[config.mk]
export PLATFORM = ihp-sg13g2
export DESIGN_NAME = spi_slave_core
export DESIGN_NICKNAME = d
export VERILOG_FILES = /design/src/rtl/spi_pkg.sv /design/src/rtl/spi_sync_edge.sv /design/src/rtl/spi_slave_core.sv
export SDC_FILE = /design/constraint.sdc
export NUM_CORES = 1
export LEC_CHECK = 0
export ABC_AREA = 1
export BUFFER_PORTS_ARGS = -buffer_cell sg13g2_buf_4
export CAP_MARGIN = 20
export CORE_UTILIZATION = 40
export DETAILED_ROUTE_END_ITERATION = 8
export PLACE_DENSITY_LB_ADDON = 0.2
export REMOVE_ABC_BUFFERS = 1
export SLEW_MARGIN = 20
export SYNTH_ARGS = -nofsm -noshare
export SYNTH_HDL_FRONTEND = slang
export SYNTH_SLANG_ARGS = --single-unit
[constraint.sdc]
create_clock -name clk -period 1.8 [get_ports clk]
set_input_delay 0.09 -clock clk [delete_from_list [all_inputs] [get_ports clk]]
set_output_delay 0.09 -clock clk [all_outputs]
set_load 0.01 [all_outputs]
[src/rtl/spi_pkg.sv]
// Shared types and helpers for the SPI slave core.
package spi_pkg;

  // Frame-level FSM states.
  typedef enum logic [1:0] {
    IDLE  = 2'd0,
    LOAD  = 2'd1,
    SHIFT = 2'd2
  } spi_state_e;

  // Widest supported word; the bit counter is sized once for it so every
  // DATA_W in 2..32 shares the same counter width.
  localparam int MAX_DATA_W = 32;
  localparam int CNT_W      = $clog2(MAX_DATA_W + 1);

  // Modes 0 and 3 sample on the rising SCLK edge, modes 1 and 2 on the falling one.
  function automatic logic sample_is_rising(input logic cpol, input logic cpha);
    return ~(cpol ^ cpha);
  endfunction

endpackage

[src/rtl/spi_sync_edge.sv]
// Multi-flop synchroniser for an asynchronous input with single-cycle
// rise/fall pulses derived from the synchronised level. All flops reset
// low, so a line held low through reset produces no falling pulse.
module spi_sync_edge #(
  parameter int SYNC_STAGES = 2
) (
  input  logic clk,
  input  logic rst,
  input  logic din,
  output logic dout,
  output logic rise,
  output logic fall
);

  logic [SYNC_STAGES-1:0] sync_q;
  logic [SYNC_STAGES-1:0] sync_d;
  logic                   prev_q;
  logic                   prev_d;

  assign sync_d[0] = din;

  generate
    genvar gi;
    for (gi = 1; gi < SYNC_STAGES; gi++) begin : g_stage
      assign sync_d[gi] = sync_q[gi-1];
    end
  endgenerate

  assign dout   = sync_q[SYNC_STAGES-1];
  assign prev_d = dout;
  assign rise   = dout & ~prev_q;
  assign fall   = ~dout & prev_q;

  // Synchroniser chain plus one-cycle-delayed copy for edge detection.
  always_ff @(posedge clk) begin
    if (rst) begin
      sync_q <= '0;
      prev_q <= 1'b0;
    end else begin
      sync_q <= sync_d;
      prev_q <= prev_d;
    end
  end

endmodule

[src/rtl/spi_slave_core.sv]
// System-clocked SPI slave: oversampled SCLK/MOSI/CS_N, all four SPI modes,
// configurable word width and bit order, back-to-back words within a frame,
// valid/ready fabric interfaces and an optional echo (received+1) source.
module spi_slave_core
  import spi_pkg::*;
#(
  parameter int DATA_W      = 8,
  parameter bit MSB_FIRST   = 1'b1,
  parameter int SYNC_STAGES = 2
) (
  input  logic              clk,
  input  logic              rst,
  input  logic              cpol,
  input  logic              cpha,
  input  logic              echo_mode,
  input  logic              spi_sclk,
  input  logic              spi_mosi,
  input  logic              spi_cs_n,
  output logic              spi_miso,
  output logic              spi_miso_oe,
  input  logic [DATA_W-1:0] tx_data,
  input  logic              tx_valid,
  output logic              tx_ready,
  output logic [DATA_W-1:0] rx_data,
  output logic              rx_valid,
  input  logic              rx_ready,
  output logic              rx_overrun,
  output logic              tx_underrun,
  output logic              busy
);

  // ---------------------------------------------------------------------------
  // Bit-order helpers
  // ---------------------------------------------------------------------------
  function automatic logic first_bit(input logic [DATA_W-1:0] w);
    return MSB_FIRST ? w[DATA_W-1] : w[0];
  endfunction

  function automatic logic [DATA_W-1:0] shift_out(input logic [DATA_W-1:0] w);
    return MSB_FIRST ? {w[DATA_W-2:0], 1'b0} : {1'b0, w[DATA_W-1:1]};
  endfunction

  function automatic logic [DATA_W-1:0] shift_in(input logic [DATA_W-1:0] w, input logic b);
    return MSB_FIRST ? {w[DATA_W-2:0], b} : {b, w[DATA_W-1:1]};
  endfunction

  // ---------------------------------------------------------------------------
  // Input synchronisation
  // ---------------------------------------------------------------------------
  logic sclk_s, sclk_rise, sclk_fall;
  logic cs_s, cs_rise, cs_fall;
  logic mosi_s;

  spi_sync_edge #(.SYNC_STAGES(SYNC_STAGES)) u_sclk_sync (
    .clk  (clk),
    .rst  (rst),
    .din  (spi_sclk),
    .dout (sclk_s),
    .rise (sclk_rise),
    .fall (sclk_fall)
  );

  spi_sync_edge #(.SYNC_STAGES(SYNC_STAGES)) u_cs_sync (
    .clk  (clk),
    .rst  (rst),
    .din  (spi_cs_n),
    .dout (cs_s),
    .rise (cs_rise),
    .fall (cs_fall)
  );

  // MOSI needs the same latency as SCLK so data lines up with the sample edge.
  logic [SYNC_STAGES-1:0] mosi_sync_q;
  logic [SYNC_STAGES-1:0] mosi_sync_d;

  assign mosi_sync_d[0] = spi_mosi;

  generate
    genvar gi;
    for (gi = 1; gi < SYNC_STAGES; gi++) begin : g_mosi_sync
      assign mosi_sync_d[gi] = mosi_sync_q[gi-1];
    end
  endgenerate

  assign mosi_s = mosi_sync_q[SYNC_STAGES-1];

  // MOSI synchroniser chain.
  always_ff @(posedge clk) begin
    if (rst) mosi_sync_q <= '0;
    else     mosi_sync_q <= mosi_sync_d;
  end

  // ---------------------------------------------------------------------------
  // State
  // ---------------------------------------------------------------------------
  spi_state_e         state_q, state_d;
  logic               cpol_q, cpol_d;
  logic               cpha_q, cpha_d;
  logic [CNT_W-1:0]   bit_cnt_q, bit_cnt_d;
  logic [DATA_W-1:0]  rx_shift_q, rx_shift_d;
  logic [DATA_W-1:0]  tx_shift_q, tx_shift_d;
  logic [DATA_W-1:0]  hold_q, hold_d;
  logic               hold_full_q, hold_full_d;
  logic [DATA_W-1:0]  echo_q, echo_d;
  logic [DATA_W-1:0]  rx_data_q, rx_data_d;
  logic               rx_valid_q, rx_valid_d;
  logic               rx_overrun_q, rx_overrun_d;
  logic               tx_underrun_q, tx_underrun_d;
  logic               miso_q, miso_d;
  logic               miso_oe_q, miso_oe_d;

  logic               sample_edge, shift_edge;
  logic               in_load, word_done;
  logic [DATA_W-1:0]  rx_shift_next;
  logic [DATA_W-1:0]  tx_word;
  logic               tx_take_hold, tx_empty;

  // Pick the sample and shift edges from the mode latched at frame start.
  always_comb begin
    sample_edge = 1'b0;
    shift_edge  = 1'b0;
    if (sample_is_rising(cpol_q, cpha_q)) begin
      sample_edge = sclk_rise;
      shift_edge  = sclk_fall;
    end else begin
      sample_edge = sclk_fall;
      shift_edge  = sclk_rise;
    end
  end

  // A CS_N release wins over any load or word completion in the same cycle.
  assign in_load       = (state_q == LOAD) && !cs_rise;
  assign word_done     = (state_q == SHIFT) && !cs_rise && sample_edge &&
                         (bit_cnt_q == CNT_W'(DATA_W - 1));
  assign rx_shift_next = shift_in(rx_shift_q, mosi_s);

  // Choose the next transmit word: echo value, holding register, or zeros.
  // At a word boundary the echo uses the word completing this cycle.
  always_comb begin
    tx_word      = '0;
    tx_take_hold = 1'b0;
    tx_empty     = 1'b0;
    if (in_load || word_done) begin
      if (echo_mode) begin
        tx_word = in_load ? echo_q : rx_shift_next + DATA_W'(1);
      end else if (hold_full_q) begin
        tx_word      = hold_q;
        tx_take_hold = 1'b1;
      end else begin
        tx_empty = 1'b1;
      end
    end
  end

  // Frame FSM, shift datapath, holding register and RX handshake.
  always_comb begin
    state_d       = state_q;
    cpol_d        = cpol_q;
    cpha_d        = cpha_q;
    bit_cnt_d     = bit_cnt_q;
    rx_shift_d    = rx_shift_q;
    tx_shift_d    = tx_shift_q;
    hold_d        = hold_q;
    hold_full_d   = hold_full_q;
    echo_d        = echo_q;
    rx_data_d     = rx_data_q;
    rx_valid_d    = rx_valid_q;
    rx_overrun_d  = 1'b0;
    tx_underrun_d = tx_empty;
    miso_d        = miso_q;
    miso_oe_d     = miso_oe_q;

    // A write can only land while empty, so it never collides with a take.
    if (tx_valid && !hold_full_q) begin
      hold_d      = tx_data;
      hold_full_d = 1'b1;
    end
    if (tx_take_hold) begin
      hold_full_d = 1'b0;
    end

    if (rx_valid_q && rx_ready) begin
      rx_valid_d = 1'b0;
    end

    case (state_q)
      IDLE: begin
        miso_d    = 1'b0;
        miso_oe_d = 1'b0;
        if (cs_s) begin
          cpol_d = cpol;
          cpha_d = cpha;
        end
        if (cs_fall) begin
          state_d = LOAD;
        end
      end

      LOAD: begin
        bit_cnt_d  = '0;
        rx_shift_d = '0;
        miso_d     = first_bit(tx_word);
        miso_oe_d  = 1'b1;
        // With cpha=1 the first leading edge re-presents bit 0, so keep the
        // whole word in the shifter; with cpha=0 bit 0 is already on the wire.
        tx_shift_d = cpha_q ? tx_word : shift_out(tx_word);
        state_d    = SHIFT;
      end

      SHIFT: begin
        if (sample_edge) begin
          rx_shift_d = rx_shift_next;
          if (word_done) begin
            bit_cnt_d  = '0;
            echo_d     = rx_shift_next + DATA_W'(1);
            tx_shift_d = tx_word;
            if (!rx_valid_q || rx_ready) begin
              rx_data_d  = rx_shift_next;
              rx_valid_d = 1'b1;
            end else begin
              rx_overrun_d = 1'b1;
            end
          end else begin
            bit_cnt_d = bit_cnt_q + CNT_W'(1);
          end
        end
        if (shift_edge) begin
          miso_d     = first_bit(tx_shift_q);
          tx_shift_d = shift_out(tx_shift_q);
        end
      end

      default: begin
        state_d = IDLE;
      end
    endcase

    if (cs_rise) begin
      state_d   = IDLE;
      miso_d    = 1'b0;
      miso_oe_d = 1'b0;
    end
  end

  // State register for the whole core.
  always_ff @(posedge clk) begin
    if (rst) begin
      state_q       <= IDLE;
      cpol_q        <= 1'b0;
      cpha_q        <= 1'b0;
      bit_cnt_q     <= '0;
      rx_shift_q    <= '0;
      tx_shift_q    <= '0;
      hold_q        <= '0;
      hold_full_q   <= 1'b0;
      echo_q        <= '0;
      rx_data_q     <= '0;
      rx_valid_q    <= 1'b0;
      rx_overrun_q  <= 1'b0;
      tx_underrun_q <= 1'b0;
      miso_q        <= 1'b0;
      miso_oe_q     <= 1'b0;
    end else begin
      state_q       <= state_d;
      cpol_q        <= cpol_d;
      cpha_q        <= cpha_d;
      bit_cnt_q     <= bit_cnt_d;
      rx_shift_q    <= rx_shift_d;
      tx_shift_q    <= tx_shift_d;
      hold_q        <= hold_d;
      hold_full_q   <= hold_full_d;
      echo_q        <= echo_d;
      rx_data_q     <= rx_data_d;
      rx_valid_q    <= rx_valid_d;
      rx_overrun_q  <= rx_overrun_d;
      tx_underrun_q <= tx_underrun_d;
      miso_q        <= miso_d;
      miso_oe_q     <= miso_oe_d;
    end
  end

  assign spi_miso    = miso_q;
  assign spi_miso_oe = miso_oe_q;
  assign tx_ready    = ~hold_full_q;
  assign rx_data     = rx_data_q;
  assign rx_valid    = rx_valid_q;
  assign rx_overrun  = rx_overrun_q;
  assign tx_underrun = tx_underrun_q;
  assign busy        = (state_q != IDLE);

  // The synchronised SCLK level itself is only consumed through its edges.
  logic unused_sclk_level;
  assign unused_sclk_level = sclk_s;

endmodule

==> impl_metrics.env, run 1 <==
export IMPL_path_clk_slew_ns=0.03
export IMPL_final_cells=527
export IMPL_grt_max_degree=17
export IMPL_synth_comb_area_leader="simple AND/OR/NAND/NOR gates"
export IMPL_drv_cap=0
export IMPL_fin_util_pct=52.6
export IMPL_power_mw=3.14
export IMPL_r2r_start="state_q[1]"
export IMPL_power_leakage_nw=457
export IMPL_dp_hpwl_um=7990
export IMPL_tapCellCount=0
export IMPL_yosys_register_bits=63
export IMPL_setup_ws_ns=0.260
export IMPL_power_density_nw_per_um2=421
export IMPL_worst_slew_pin_slew_ns=0.313
export IMPL_io_buffers=32
export IMPL_dpl_cell_area_um2=6810
export IMPL_crit_type="reg -> reg"
export IMPL_drc=0
export IMPL_wire_per_inst_um=19.7
export IMPL_grt_pass1_wl_um=17100
export IMPL_dieHeight_um=156
export IMPL_yosysTopAreaCellShare_pct=52.5
export IMPL_grt_util_all_layers_pct=6.22
export IMPL_clk_latency_ns=0.34
export IMPL_cts_htree_levels=4
export IMPL_syn_area_um2=5880
export IMPL_wl_metal4_um=258
export IMPL_endpoint_kind="flop"
export IMPL_clockBufferDepth=2
export IMPL_first_pass_iters=4
export IMPL_areaGrowthSynthToFinish_pct=26.8
export IMPL_synthMuxAreaShare_pct=0
export IMPL_setup_viol=0
export IMPL_max_stage_delay_ns=0.26
export IMPL_reg2reg_depth=11
export IMPL_fmax_ghz=0.650
export IMPL_cp_arrival_ns=1.75
export IMPL_vias_per_cell=5.33
export IMPL_cts_resized_gates=0
export IMPL_rows=31
export IMPL_r2r_slack_ns=0.26
export IMPL_start_kind="flop"
export IMPL_crit_chain="nand2_2 -> nor2_2 -> nand3_1 -> nor2_2 -> buf_1 -> nand2b_1 -> o21ai_1 -> nand2_1 -> a21oi_1 -> nor2_1 -> nor2_1"
export IMPL_vias=2808
export IMPL_period_share_pct=85.5
export IMPL_critPathRequiredTime_ns=2.01
export IMPL_rsz0062_at_grt="no"
export IMPL_die_area_um2=24400
export IMPL_root_buffer="buf_4"
export IMPL_slowest_stage="dfrbpq_1"
export IMPL_synth_seq_area_share_pct=52.5
export IMPL_fin_crit_ns=1.54
export IMPL_critPathLaunch="state_q[1]"
export IMPL_grt_antenna_before_repair=0
export IMPL_whs_ns=0.0434
export IMPL_yosysWarnings=1
export IMPL_syn_inst=394
export IMPL_globalplace_congestion=0.467
export IMPL_failed_checks="max-fanout violations"
export IMPL_slew_violations=0
export IMPL_hold_violations=0
export IMPL_hold_path_class="in -> reg"
export IMPL_dp_cells=494
export IMPL_synth_xor_area_share_pct=1.23
export IMPL_metal3_length_um=4730
export IMPL_synthTopCellsByArea="dfrbpq_1 (53%), a21oi_1 (7.6%), o21ai_1 (6.9%)"
export IMPL_io_pins=33
export IMPL_design_area_um2=7450
export IMPL_cts_sinks=63
export IMPL_grt_ovfl_total=0
export IMPL_wl_metal2_um=5390
export IMPL_start_util_pct=41.5
export IMPL_cts_tree="done"
export IMPL_synth_compound_area_share_pct=16.6
export IMPL_postCtsSetupBuffers=0
export IMPL_r2r_end="tx_shift_q[1]"
export IMPL_drive_gt1_share_pct=13.5
export IMPL_wl_um=10400
export IMPL_endpoint="tx_shift_q[1]"
export IMPL_metal3_usage_pct=10.5
export IMPL_fin_tns_setup_ns=0
export IMPL_grt_busiest_layer="Metal2"
export IMPL_clock_skew_ns=0.00799
export IMPL_drv_fanout=1
export IMPL_layout_nets=546
export IMPL_cts_buffers=17
export IMPL_synth_avg_cell_area_um2=14.9
export IMPL_drt_antenna_violating_nets=0
export IMPL_place_ws_ns=0.269
export IMPL_ys_types=29
export IMPL_synth_flop_cell="dfrbpq_1"
export IMPL_coreArea_um2=14200
export IMPL_grtUsagemetal2_pct=14.7
export IMPL_worst_ir_drop_vdd_mv=3.96
export IMPL_n_antenna_cell=0
export IMPL_first_global_vias=2976
export IMPL_yosysTopAreaCell="dfrbpq_1"
export IMPL_grt_use_metal4_pct=0.131
export IMPL_synthSimpleGateAreaFrac_pct=22.6
export IMPL_slew_headroom_pct=87.5
export IMPL_dieWidth_um=156
export IMPL_cp_max_fo=8
export IMPL_status="finished with violations"
export IMPL_dr_first_iter_drc_count=150
[routing by layer]
metal   part of all wire (%)  vias to the layer above
Metal2                    52                     1227
Metal1                     -                     1544
Metal3                    46                       37
Metal4                   2.5                        0
Metal5                     0                        -
[cells by family (layout without fill, tap and decap cells)]
group           after synthesis  in the layout
flops                        63             63
buf+inv                      62            133
other cells                   1             63
simple gates                158            158
compound gates              105            105
xor+xnor                      5              5
[power by group]
part	internal (mW)	switching (mW)	total, mW
Combinational	0.0665	0.0784	0.145
Sequential	1.93	0.0120	1.94
Clock	0.670	0.386	1.06
[worst min path at each step]
| stage | startpoint | endpoint | slack (ns) | depth (start not counted) |
|---|---|---|---|---|
| 2_1_floorplan | rst | echo_q[0] | 0.14 | 1 |
| 3_3_place_gp | spi_sclk | u_sclk_sync.sync_q[0] | 0.24 | 2 |
| 3_5_place_dp | spi_sclk | u_sclk_sync.sync_q[0] | 0.24 | 2 |
| 4_1_cts | rx_ready | rx_overrun | 0.03 | 3 |
| 5_1_grt | rx_ready | rx_overrun | 0.03 | 3 |
| 6_report | rx_ready | rx_overrun | 0.04 | 3 |
[what timing repair did]
item                                    4_1_cts  5_1_grt
hold buffers                                 15        0
endpoints found under the hold margin        15        0
endpoints found under the setup margin        0        0
[cells in the mapped netlist (2+ instances only)]
cell,n
a22oi_1,8
nor2b_1,15
a21oi_1,49
a21o_1,3
and2_1,3
inv_4,4
o21ai_1,45
xor2_1,2
nor2_2,8
nand2_1,55
dfrbpq_1,63
nand2_2,7
nor2_1,32
buf_1,8
xnor2_1,3
nor4_1,4
inv_1,46
nand3_1,13
nand2b_1,7
nor3_1,10
[critical path, delay by kind of cell (launching register included)]
family / cells / cell delay [ns]
AND/OR/NAND/NOR: 8 / 0.80
flip-flops: 1 / 0.26
buffers and inverters: 1 / 0.20
AO/OA/AOI/OAI: 2 / 0.16
[sequential cells by signal (all words and copies together) (netlist names)]
register / flops
u_sclk_sync.sync_q: 2
bit_cnt_q: 6
tx_underrun: 1
u_cs_sync.prev_q: 1
rx_valid: 1
tx_shift_q: 8
echo_q: 8
rx_data: 8
rx_shift_q: 7
state_q: 2
cpha_q: 1
hold_full_q: 1
cpol_q: 1
hold_q: 8
u_cs_sync.sync_q: 2
u_sclk_sync.prev_q: 1
spi_miso: 1
mosi_sync_q: 2
spi_miso_oe: 1
rx_overrun: 1
[cells in the final DEF, fill, tap and decap left out]
cell type	instances
nor2b_2	1
inv_1	47
nand2b_1	7
and3_1	1
and2_1	3
nand2_1	55
buf_8	16
nand3b_1	1
xor2_1	2
a21oi_1	49
nor2_1	32
inv_4	4
nor2b_1	15
buf_1	17
o21ai_1	45
tiehi	63
nand3_1	13
buf_4	33
dlygate4sd3_1	15
inv_2	1
xnor2_1	3
nand2_2	7
dfrbpq_1	63
a21o_1	3
nor3_1	10
nor3_2	1
a22oi_1	8
nor4_1	4
nor2_2	8
[final cells by class]
type	instances	area (um2)
inverter	51	301
multi-input combinational	268	2380
tie	63	457
clock buffer	17	392
clock inverter	1	5.44
sequential	63	3090
timing repair buffer	64	833
fill	830	6720
Power figures use the tool's default switching activity.
==> run 2, diff against run 1 <==
--- a/config.mk
+++ b/config.mk
@@ -8,6 +8,7 @@
 export ABC_AREA = 1
 export BUFFER_PORTS_ARGS = -buffer_cell sg13g2_buf_4
 export CAP_MARGIN = 20
+export CORE_MARGIN = 24
 export CORE_UTILIZATION = 40
 export DETAILED_ROUTE_END_ITERATION = 8
 export PLACE_DENSITY_LB_ADDON = 0.2
==> run 2 against run 1 <==
  * Critical endpoint unchanged
  * Largest power group unchanged
  * Clock power about the same
  * Global-route usage decreased by 0.78 points
  * Clock-buffer cell count unchanged
  * Wire length increased by 5.0%
  * Die area increased by 17%
  * Sequential cell count unchanged
  * Cell area increased by 0.34%
  * The flow still finishes with violations (max-fanout violations)
  * Sequential share of layout area decreased by 0.14 points
  * Power increased by 0.53%
  * Combinational power about the same
  * Worst hold slack got worse by 0.0095 ns
==> impl_metrics.env, run 2 (same netlist as run 1, synthesis figures left out) <==
export IMPL_start_kind="flop"
export IMPL_setup_viol=0
export IMPL_worst_ir_drop_vdd_mv=7.77
export IMPL_dp_hpwl_um=8450
export IMPL_grt_antenna_before_repair=0
export IMPL_reg2reg_depth=11
export IMPL_r2r_end="tx_shift_q[1]"
export IMPL_dr_first_iter_drc_count=110
export IMPL_endpoint_kind="flop"
export IMPL_dieWidth_um=169
export IMPL_fin_crit_ns=1.59
export IMPL_cts_buffers=17
export IMPL_globalplace_congestion=0.479
export IMPL_max_stage_delay_ns=0.26
export IMPL_hold_path_class="in -> reg"
export IMPL_cts_resized_gates=0
export IMPL_crit_type="reg -> reg"
export IMPL_critPathLaunch="state_q[1]"
export IMPL_path_buf_inv=1
export IMPL_cts_tree="done"
export IMPL_grt_ovfl_total=0
export IMPL_vias=2842
export IMPL_setup_ws_ns=0.211
export IMPL_clock_skew_ns=0.00340
export IMPL_layout_nets=547
export IMPL_wl_um=10900
export IMPL_fmax_ghz=0.629
export IMPL_wire_per_inst_um=20.6
export IMPL_slew_violations=0
export IMPL_wl_metal2_um=5780
export IMPL_rsz0062_at_grt="no"
export IMPL_die_area_um2=28600
export IMPL_endpoint="tx_shift_q[1]"
export IMPL_drv_fanout=1
export IMPL_p_switching_mw=0.491
export IMPL_p_sw_share_pct=15.5
export IMPL_cp_arrival_ns=1.80
export IMPL_path_depth=11
export IMPL_metal3_length_um=4870
export IMPL_fin_tns_setup_ns=0
export IMPL_first_global_vias=2890
export IMPL_root_buffer="buf_4"
export IMPL_crit_family="simple AND/OR/NAND/NOR gates"
export IMPL_path_clk_slew_ns=0.03
export IMPL_tapCellCount=0
export IMPL_clk_latency_ns=0.34
export IMPL_p_clk_share_pct=33.9
export IMPL_vias_per_cell=5.38
export IMPL_worst_slew_pin_slew_ns=0.274
export IMPL_period_share_pct=88.3
export IMPL_final_cell_mix="dfrbpq_1 (63), tiehi (63), nand2_1 (55)"
export IMPL_status="finished with violations"
export IMPL_wl_metal4_um=252
export IMPL_p_int_mw=2.67
export IMPL_cts_hold_buf=17
export IMPL_drive_gt1_share_pct=13.4
export IMPL_areaGrowthSynthToFinish_pct=27.2
export IMPL_grt_pass1_wl_um=17500
export IMPL_power_leakage_nw=455
export IMPL_power_mw=3.16
export IMPL_first_pass_iters=4
export IMPL_place_ws_ns=0.246
export IMPL_io_buffers=32
export IMPL_failed_checks="max-fanout violations"
export IMPL_clockBufferDepth=2
export IMPL_postCtsSetupBuffers=0
export IMPL_cp_max_fo=8
export IMPL_drc=0
export IMPL_grt_max_degree=17
export IMPL_critPathRequiredTime_ns=2.01
export IMPL_combPwrFrac_pct=4.7
export IMPL_power_density_nw_per_um2=422
export IMPL_slew_headroom_pct=89.1
export IMPL_drt_antenna_violating_nets=0
export IMPL_r2r_slack_ns=0.21
export IMPL_rows=31
export IMPL_dieHeight_um=169
export IMPL_r2r_start="state_q[1]"
export IMPL_start_util_pct=41.5
export IMPL_grt_util_all_layers_pct=5.44
export IMPL_cts_sinks=63
export IMPL_drv_cap=0
export IMPL_slowest_stage="dfrbpq_1"
export IMPL_hold_violations=0
export IMPL_crit_chain="nand2_2 -> nor2_2 -> nand3_1 -> nor2_2 -> buf_1 -> nand2b_1 -> o21ai_1 -> nand2_1 -> a21oi_1 -> nor2_1 -> nor2_1"
export IMPL_n_antenna_cell=0
export IMPL_cts_htree_levels=4
export IMPL_io_pins=33
export IMPL_coreArea_um2=14200
export IMPL_seqPwrFrac_pct=61.4
-- run 2: how the worst min path moves through the flow --
stage             start                    end  depth (start not counted)
2_1_floorplan       rst              echo_q[0]                          1
5_1_grt        rx_ready             rx_overrun                          3
3_5_place_dp   spi_cs_n    u_cs_sync.sync_q[0]                          2
4_1_cts        rx_ready             rx_overrun                          3
6_report       rx_ready             rx_overrun                          3
3_3_place_gp   spi_sclk  u_sclk_sync.sync_q[0]                          2
-- run 2: cell type report --
type | instances | area, um2
Clock buffer | 17 | 392
Clock inverter | 1 | 5.44
Timing Repair Buffer | 65 | 858
Inverter | 51 | 301
Sequential cell | 63 | 3090
Fill cell | 817 | 6700
Multi-Input combinational cell | 268 | 2380
Tie cell | 63 | 457
-- run 2: through the flow --
stage                     hold WS (ns)  cell area [um2]  cells  util (%)
after floorplan                  0.143             6220    445         -
after CTS                       0.0279             7480    528      52.8
after detailed placement         0.244             6800    493      48.0
after global routing            0.0236             7480    528      52.8
after global placement           0.243             6800    493      48.0
final                           0.0339             7480    528      52.8
-- run 2: worst min-delay path, stage by stage --
cell and delay, ns:
buf_4 0.06, nand2b_1 0.11, nor4_1 0.07
-- run 2: power groups by stage --
stage	clock network [mW]	registers [mW]	logic, mW
3_5_place_dp	0	1.96	0.122
3_3_place_gp	0	1.96	0.121
4_1_cts	1.10	1.94	0.146
5_1_grt	1.16	1.94	0.165
6_report	1.07	1.94	0.148
2_1_floorplan	0	1.95	0.0722
-- run 2: layer usage --
| metal | share of wire, % | GRT usage [%] |
|---|---|---|
| Metal2 | 53 | 13.7 |
| Metal3 | 45 | 8.62 |
| Metal4 | 2.3 | 0 |
| Metal5 | 0 | 0 |
==> run 3, diff against run 2 <==
--- a/config.mk
+++ b/config.mk
@@ -11,7 +11,8 @@
 export CORE_MARGIN = 24
 export CORE_UTILIZATION = 40
 export DETAILED_ROUTE_END_ITERATION = 8
-export PLACE_DENSITY_LB_ADDON = 0.2
+export MAX_ROUTING_LAYER = Metal4
+export PLACE_DENSITY = 0.63
 export REMOVE_ABC_BUFFERS = 1
 export SLEW_MARGIN = 20
 export SYNTH_ARGS = -nofsm -noshare
==> constraint.sdc (replaced) <==
create_clock -name clk -period 1.4 [get_ports clk]
set_input_delay 0.07 -clock clk [delete_from_list [all_inputs] [get_ports clk]]
set_output_delay 0.07 -clock clk [all_outputs]
set_load 0.01 [all_outputs]
==> run 3 against run 2 <==
  * The run still ends with max-fanout violations unresolved
  * Non-clock buffer count rose by 26
  * Combinational power increased by 32%
  * Fmax up 23%
  * Sequential power up 28%
  * Register-to-register slack got worse by 0.10 ns
  * Cell area rose by 3.1%
  * Via count is essentially flat
  * Setup slack worse by 0.10 ns
  * Die area is the same
  * Clock skew rose by 0.0023 ns
  * Sequential cell count did not move
  * Core utilization increased by 1.6 points
  * Critical path type unchanged
  * Critical endpoint is now tx_shift_q[3]
==> impl_metrics.env, run 3 (same netlist as run 1, synthesis figures left out) <==
export IMPL_fin_crit_ns=1.29
export IMPL_grt_max_degree=17
export IMPL_slew_violations=0
export IMPL_hold_depth=3
export IMPL_first_global_vias=2917
export IMPL_hold_path_class="in -> reg"
export IMPL_cts_htree_levels=4
export IMPL_failed_checks="max-fanout violations"
export IMPL_fin_util_pct=54.4
export IMPL_worst_ir_drop_vdd_mv=4.69
export IMPL_die_area_um2=28600
export IMPL_clk_latency_ns=0.33
export IMPL_layout_nets=573
export IMPL_path_common_cell="nand2_1"
export IMPL_final_common_cell="tiehi"
export IMPL_first_pass_iters=4
export IMPL_cts_tree="done"
export IMPL_vias_per_cell=5.13
export IMPL_rsz0062_at_grt="yes"
export IMPL_dp_cells=506
export IMPL_min_to="rx_overrun"
export IMPL_rows=31
export IMPL_power_leakage_nw=437
export IMPL_clock_skew_ns=0.00568
export IMPL_crit_family="simple AND/OR/NAND/NOR gates"
export IMPL_final_cell_mix="tiehi (63), dfrbpq_1 (58), nand2_1 (52)"
export IMPL_cts_buffers=17
export IMPL_r2r_start="cpha_q"
export IMPL_critPathRequiredTime_ns=1.61
export IMPL_drive_gt1_share_pct=15.9
export IMPL_clockBufferDepth=2
export IMPL_crit_type="reg -> reg"
export IMPL_metal3_length_um=4730
export IMPL_wire_per_inst_um=20.0
export IMPL_drv_fanout=1
export IMPL_drv_cap=0
export IMPL_tapCellCount=0
export IMPL_cp_arrival_ns=1.51
export IMPL_globalplace_congestion=0.596
export IMPL_coreArea_um2=14200
export IMPL_path_buf_inv=0
export IMPL_max_stage_delay_ns=0.20
export IMPL_grt_util_all_layers_pct=7.59
export IMPL_crit_chain="xnor2_1 -> nand2_1 -> nand2_2 -> nor2_2 -> nor2_2 -> nor2b_2 -> nand2_1 -> o21ai_1 -> nand2_1 -> nor2b_1 -> nor2_1"
export IMPL_period_share_pct=92.4
export IMPL_status="finished with violations"
export IMPL_io_pins=33
export IMPL_grt_antenna_before_repair=0
export IMPL_drt_antenna_violating_nets=0
export IMPL_grt_ovfl_total=0
export IMPL_areaGrowthSynthToFinish_pct=31.1
export IMPL_setup_viol=0
export IMPL_dieHeight_um=169
export IMPL_worst_slew_pin_slew_ns=0.296
export IMPL_start_kind="flop"
export IMPL_slew_headroom_pct=88.2
export IMPL_n_antenna_cell=0
export IMPL_root_buffer="buf_4"
export IMPL_vias=2844
export IMPL_top_layer="Metal4"
export IMPL_final_cells=554
export IMPL_wl_um=11100
export IMPL_drc=0
export IMPL_grt_pass1_wl_um=17600
export IMPL_worstHoldStart="rx_ready"
export IMPL_io_buffers=32
export IMPL_cts_sinks=63
export IMPL_endpoint_kind="flop"
export IMPL_fmax_ghz=0.773
export IMPL_wl_metal4_um=315
export IMPL_dr_first_iter_drc_count=129
export IMPL_wl_metal2_um=6020
export IMPL_start_util_pct=41.5
export IMPL_path_clk_slew_ns=0.03
export IMPL_power_density_nw_per_um2=525
export IMPL_r2r_slack_ns=0.11
export IMPL_dieWidth_um=169
export IMPL_r2r_end="tx_shift_q[3]"
export IMPL_slowest_stage="dfrbpq_2"
export IMPL_reg2reg_depth=11
export IMPL_cp_max_fo=7
export IMPL_dp_hpwl_um=8580
export IMPL_hold_violations=0
==> run 3: cell types whose count changed in the layout (fill, tap and decap cells not counted) <==
| cell | change |
|---|---|
| buf_1 | +23 |
| buf_2 | +3 |
| buf_4 | +1 |
| dfrbpq_1 | -5 |
| dfrbpq_2 | +5 |
| dlygate4sd3_1 | -1 |
| inv_1 | -1 |
| inv_2 | +1 |
| nand2_1 | -3 |
| nand2_2 | +3 |
| nor2_1 | -3 |
| nor2_2 | +3 |
| nor2b_1 | -1 |
| nor2b_2 | +1 |
==> run 3: layout make-up <==
class,count,area [um2]
clock buffer,17,392
fill,843,6470
clock inverter,1,5.44
multi-input combinational,268,2400
tie,63,457
timing repair buffer,91,1050
inverter,51,303
sequential,63,3100
==> run 3: per-stage QoR <==
step / power [mW] / TNS, ns / setup slack, ns / cell area [um2] / hold WS, ns
after CTS: 4.07 / 0 / 0.0357 / 7570 / 0.0365
after global placement: 2.67 / 0 / 0.0752 / 6910 / 0.223
after detailed placement: 2.68 / 0 / 0.0476 / 6910 / 0.225
after floorplan: 2.60 / 0 / 0.118 / 6220 / 0.123
final: 4.05 / 0 / 0.106 / 7710 / 0.0401
after global routing: 4.19 / -0.0201 / -0.0113 / 7710 / 0.0315
==> run 3: worst max path at each step <==
stage                     slack [ns]  depth (start not counted)       endpoint         start
after global placement          0.08                         10  tx_shift_q[2]        cpha_q
after detailed placement        0.05                         13  tx_shift_q[5]  bit_cnt_q[0]
after floorplan                 0.12                         11  tx_shift_q[3]    state_q[1]
after global routing           -0.01                         10  tx_shift_q[3]  bit_cnt_q[5]
final                           0.11                         11  tx_shift_q[3]        cpha_q
after CTS                       0.04                         10  tx_shift_q[3]        cpha_q
==> run 3: layer usage <==
| metal | up-vias | track usage (%) |
|---|---|---|
| Metal3 | 60 | 8.64 |
| Metal2 | 1191 | 13.8 |
| Metal4 | 0 | 0 |
| Metal5 | - | - |
| Metal1 | 1593 | - |
==> run 3: worst register-to-register path, delay by kind of cell (launching register included) <==
kind | cells | stage delay (ns)
xor gates and xnor gates | 1 | 0.14
and+or+nand+nor | 9 | 0.74
DFF | 1 | 0.20
AOI/OAI and AO/OA | 1 | 0.09
==> run 3: what timing repair did <==
item                       in CTS  in global routing
resized for setup               0                 15
setup endpoints to repair       0                 14
setup buffers                   0                 14
hold endpoints to repair       20                  0
hold buffers                   16                  0
==> run 3: report_power, final <==
| part | switching [mW] | internal [mW] |
|---|---|---|
| Sequential | 0.0145 | 2.48 |
| Clock | 0.496 | 0.862 |
| Combinational | 0.104 | 0.0913 |
| Total | 0.615 | 3.43 |
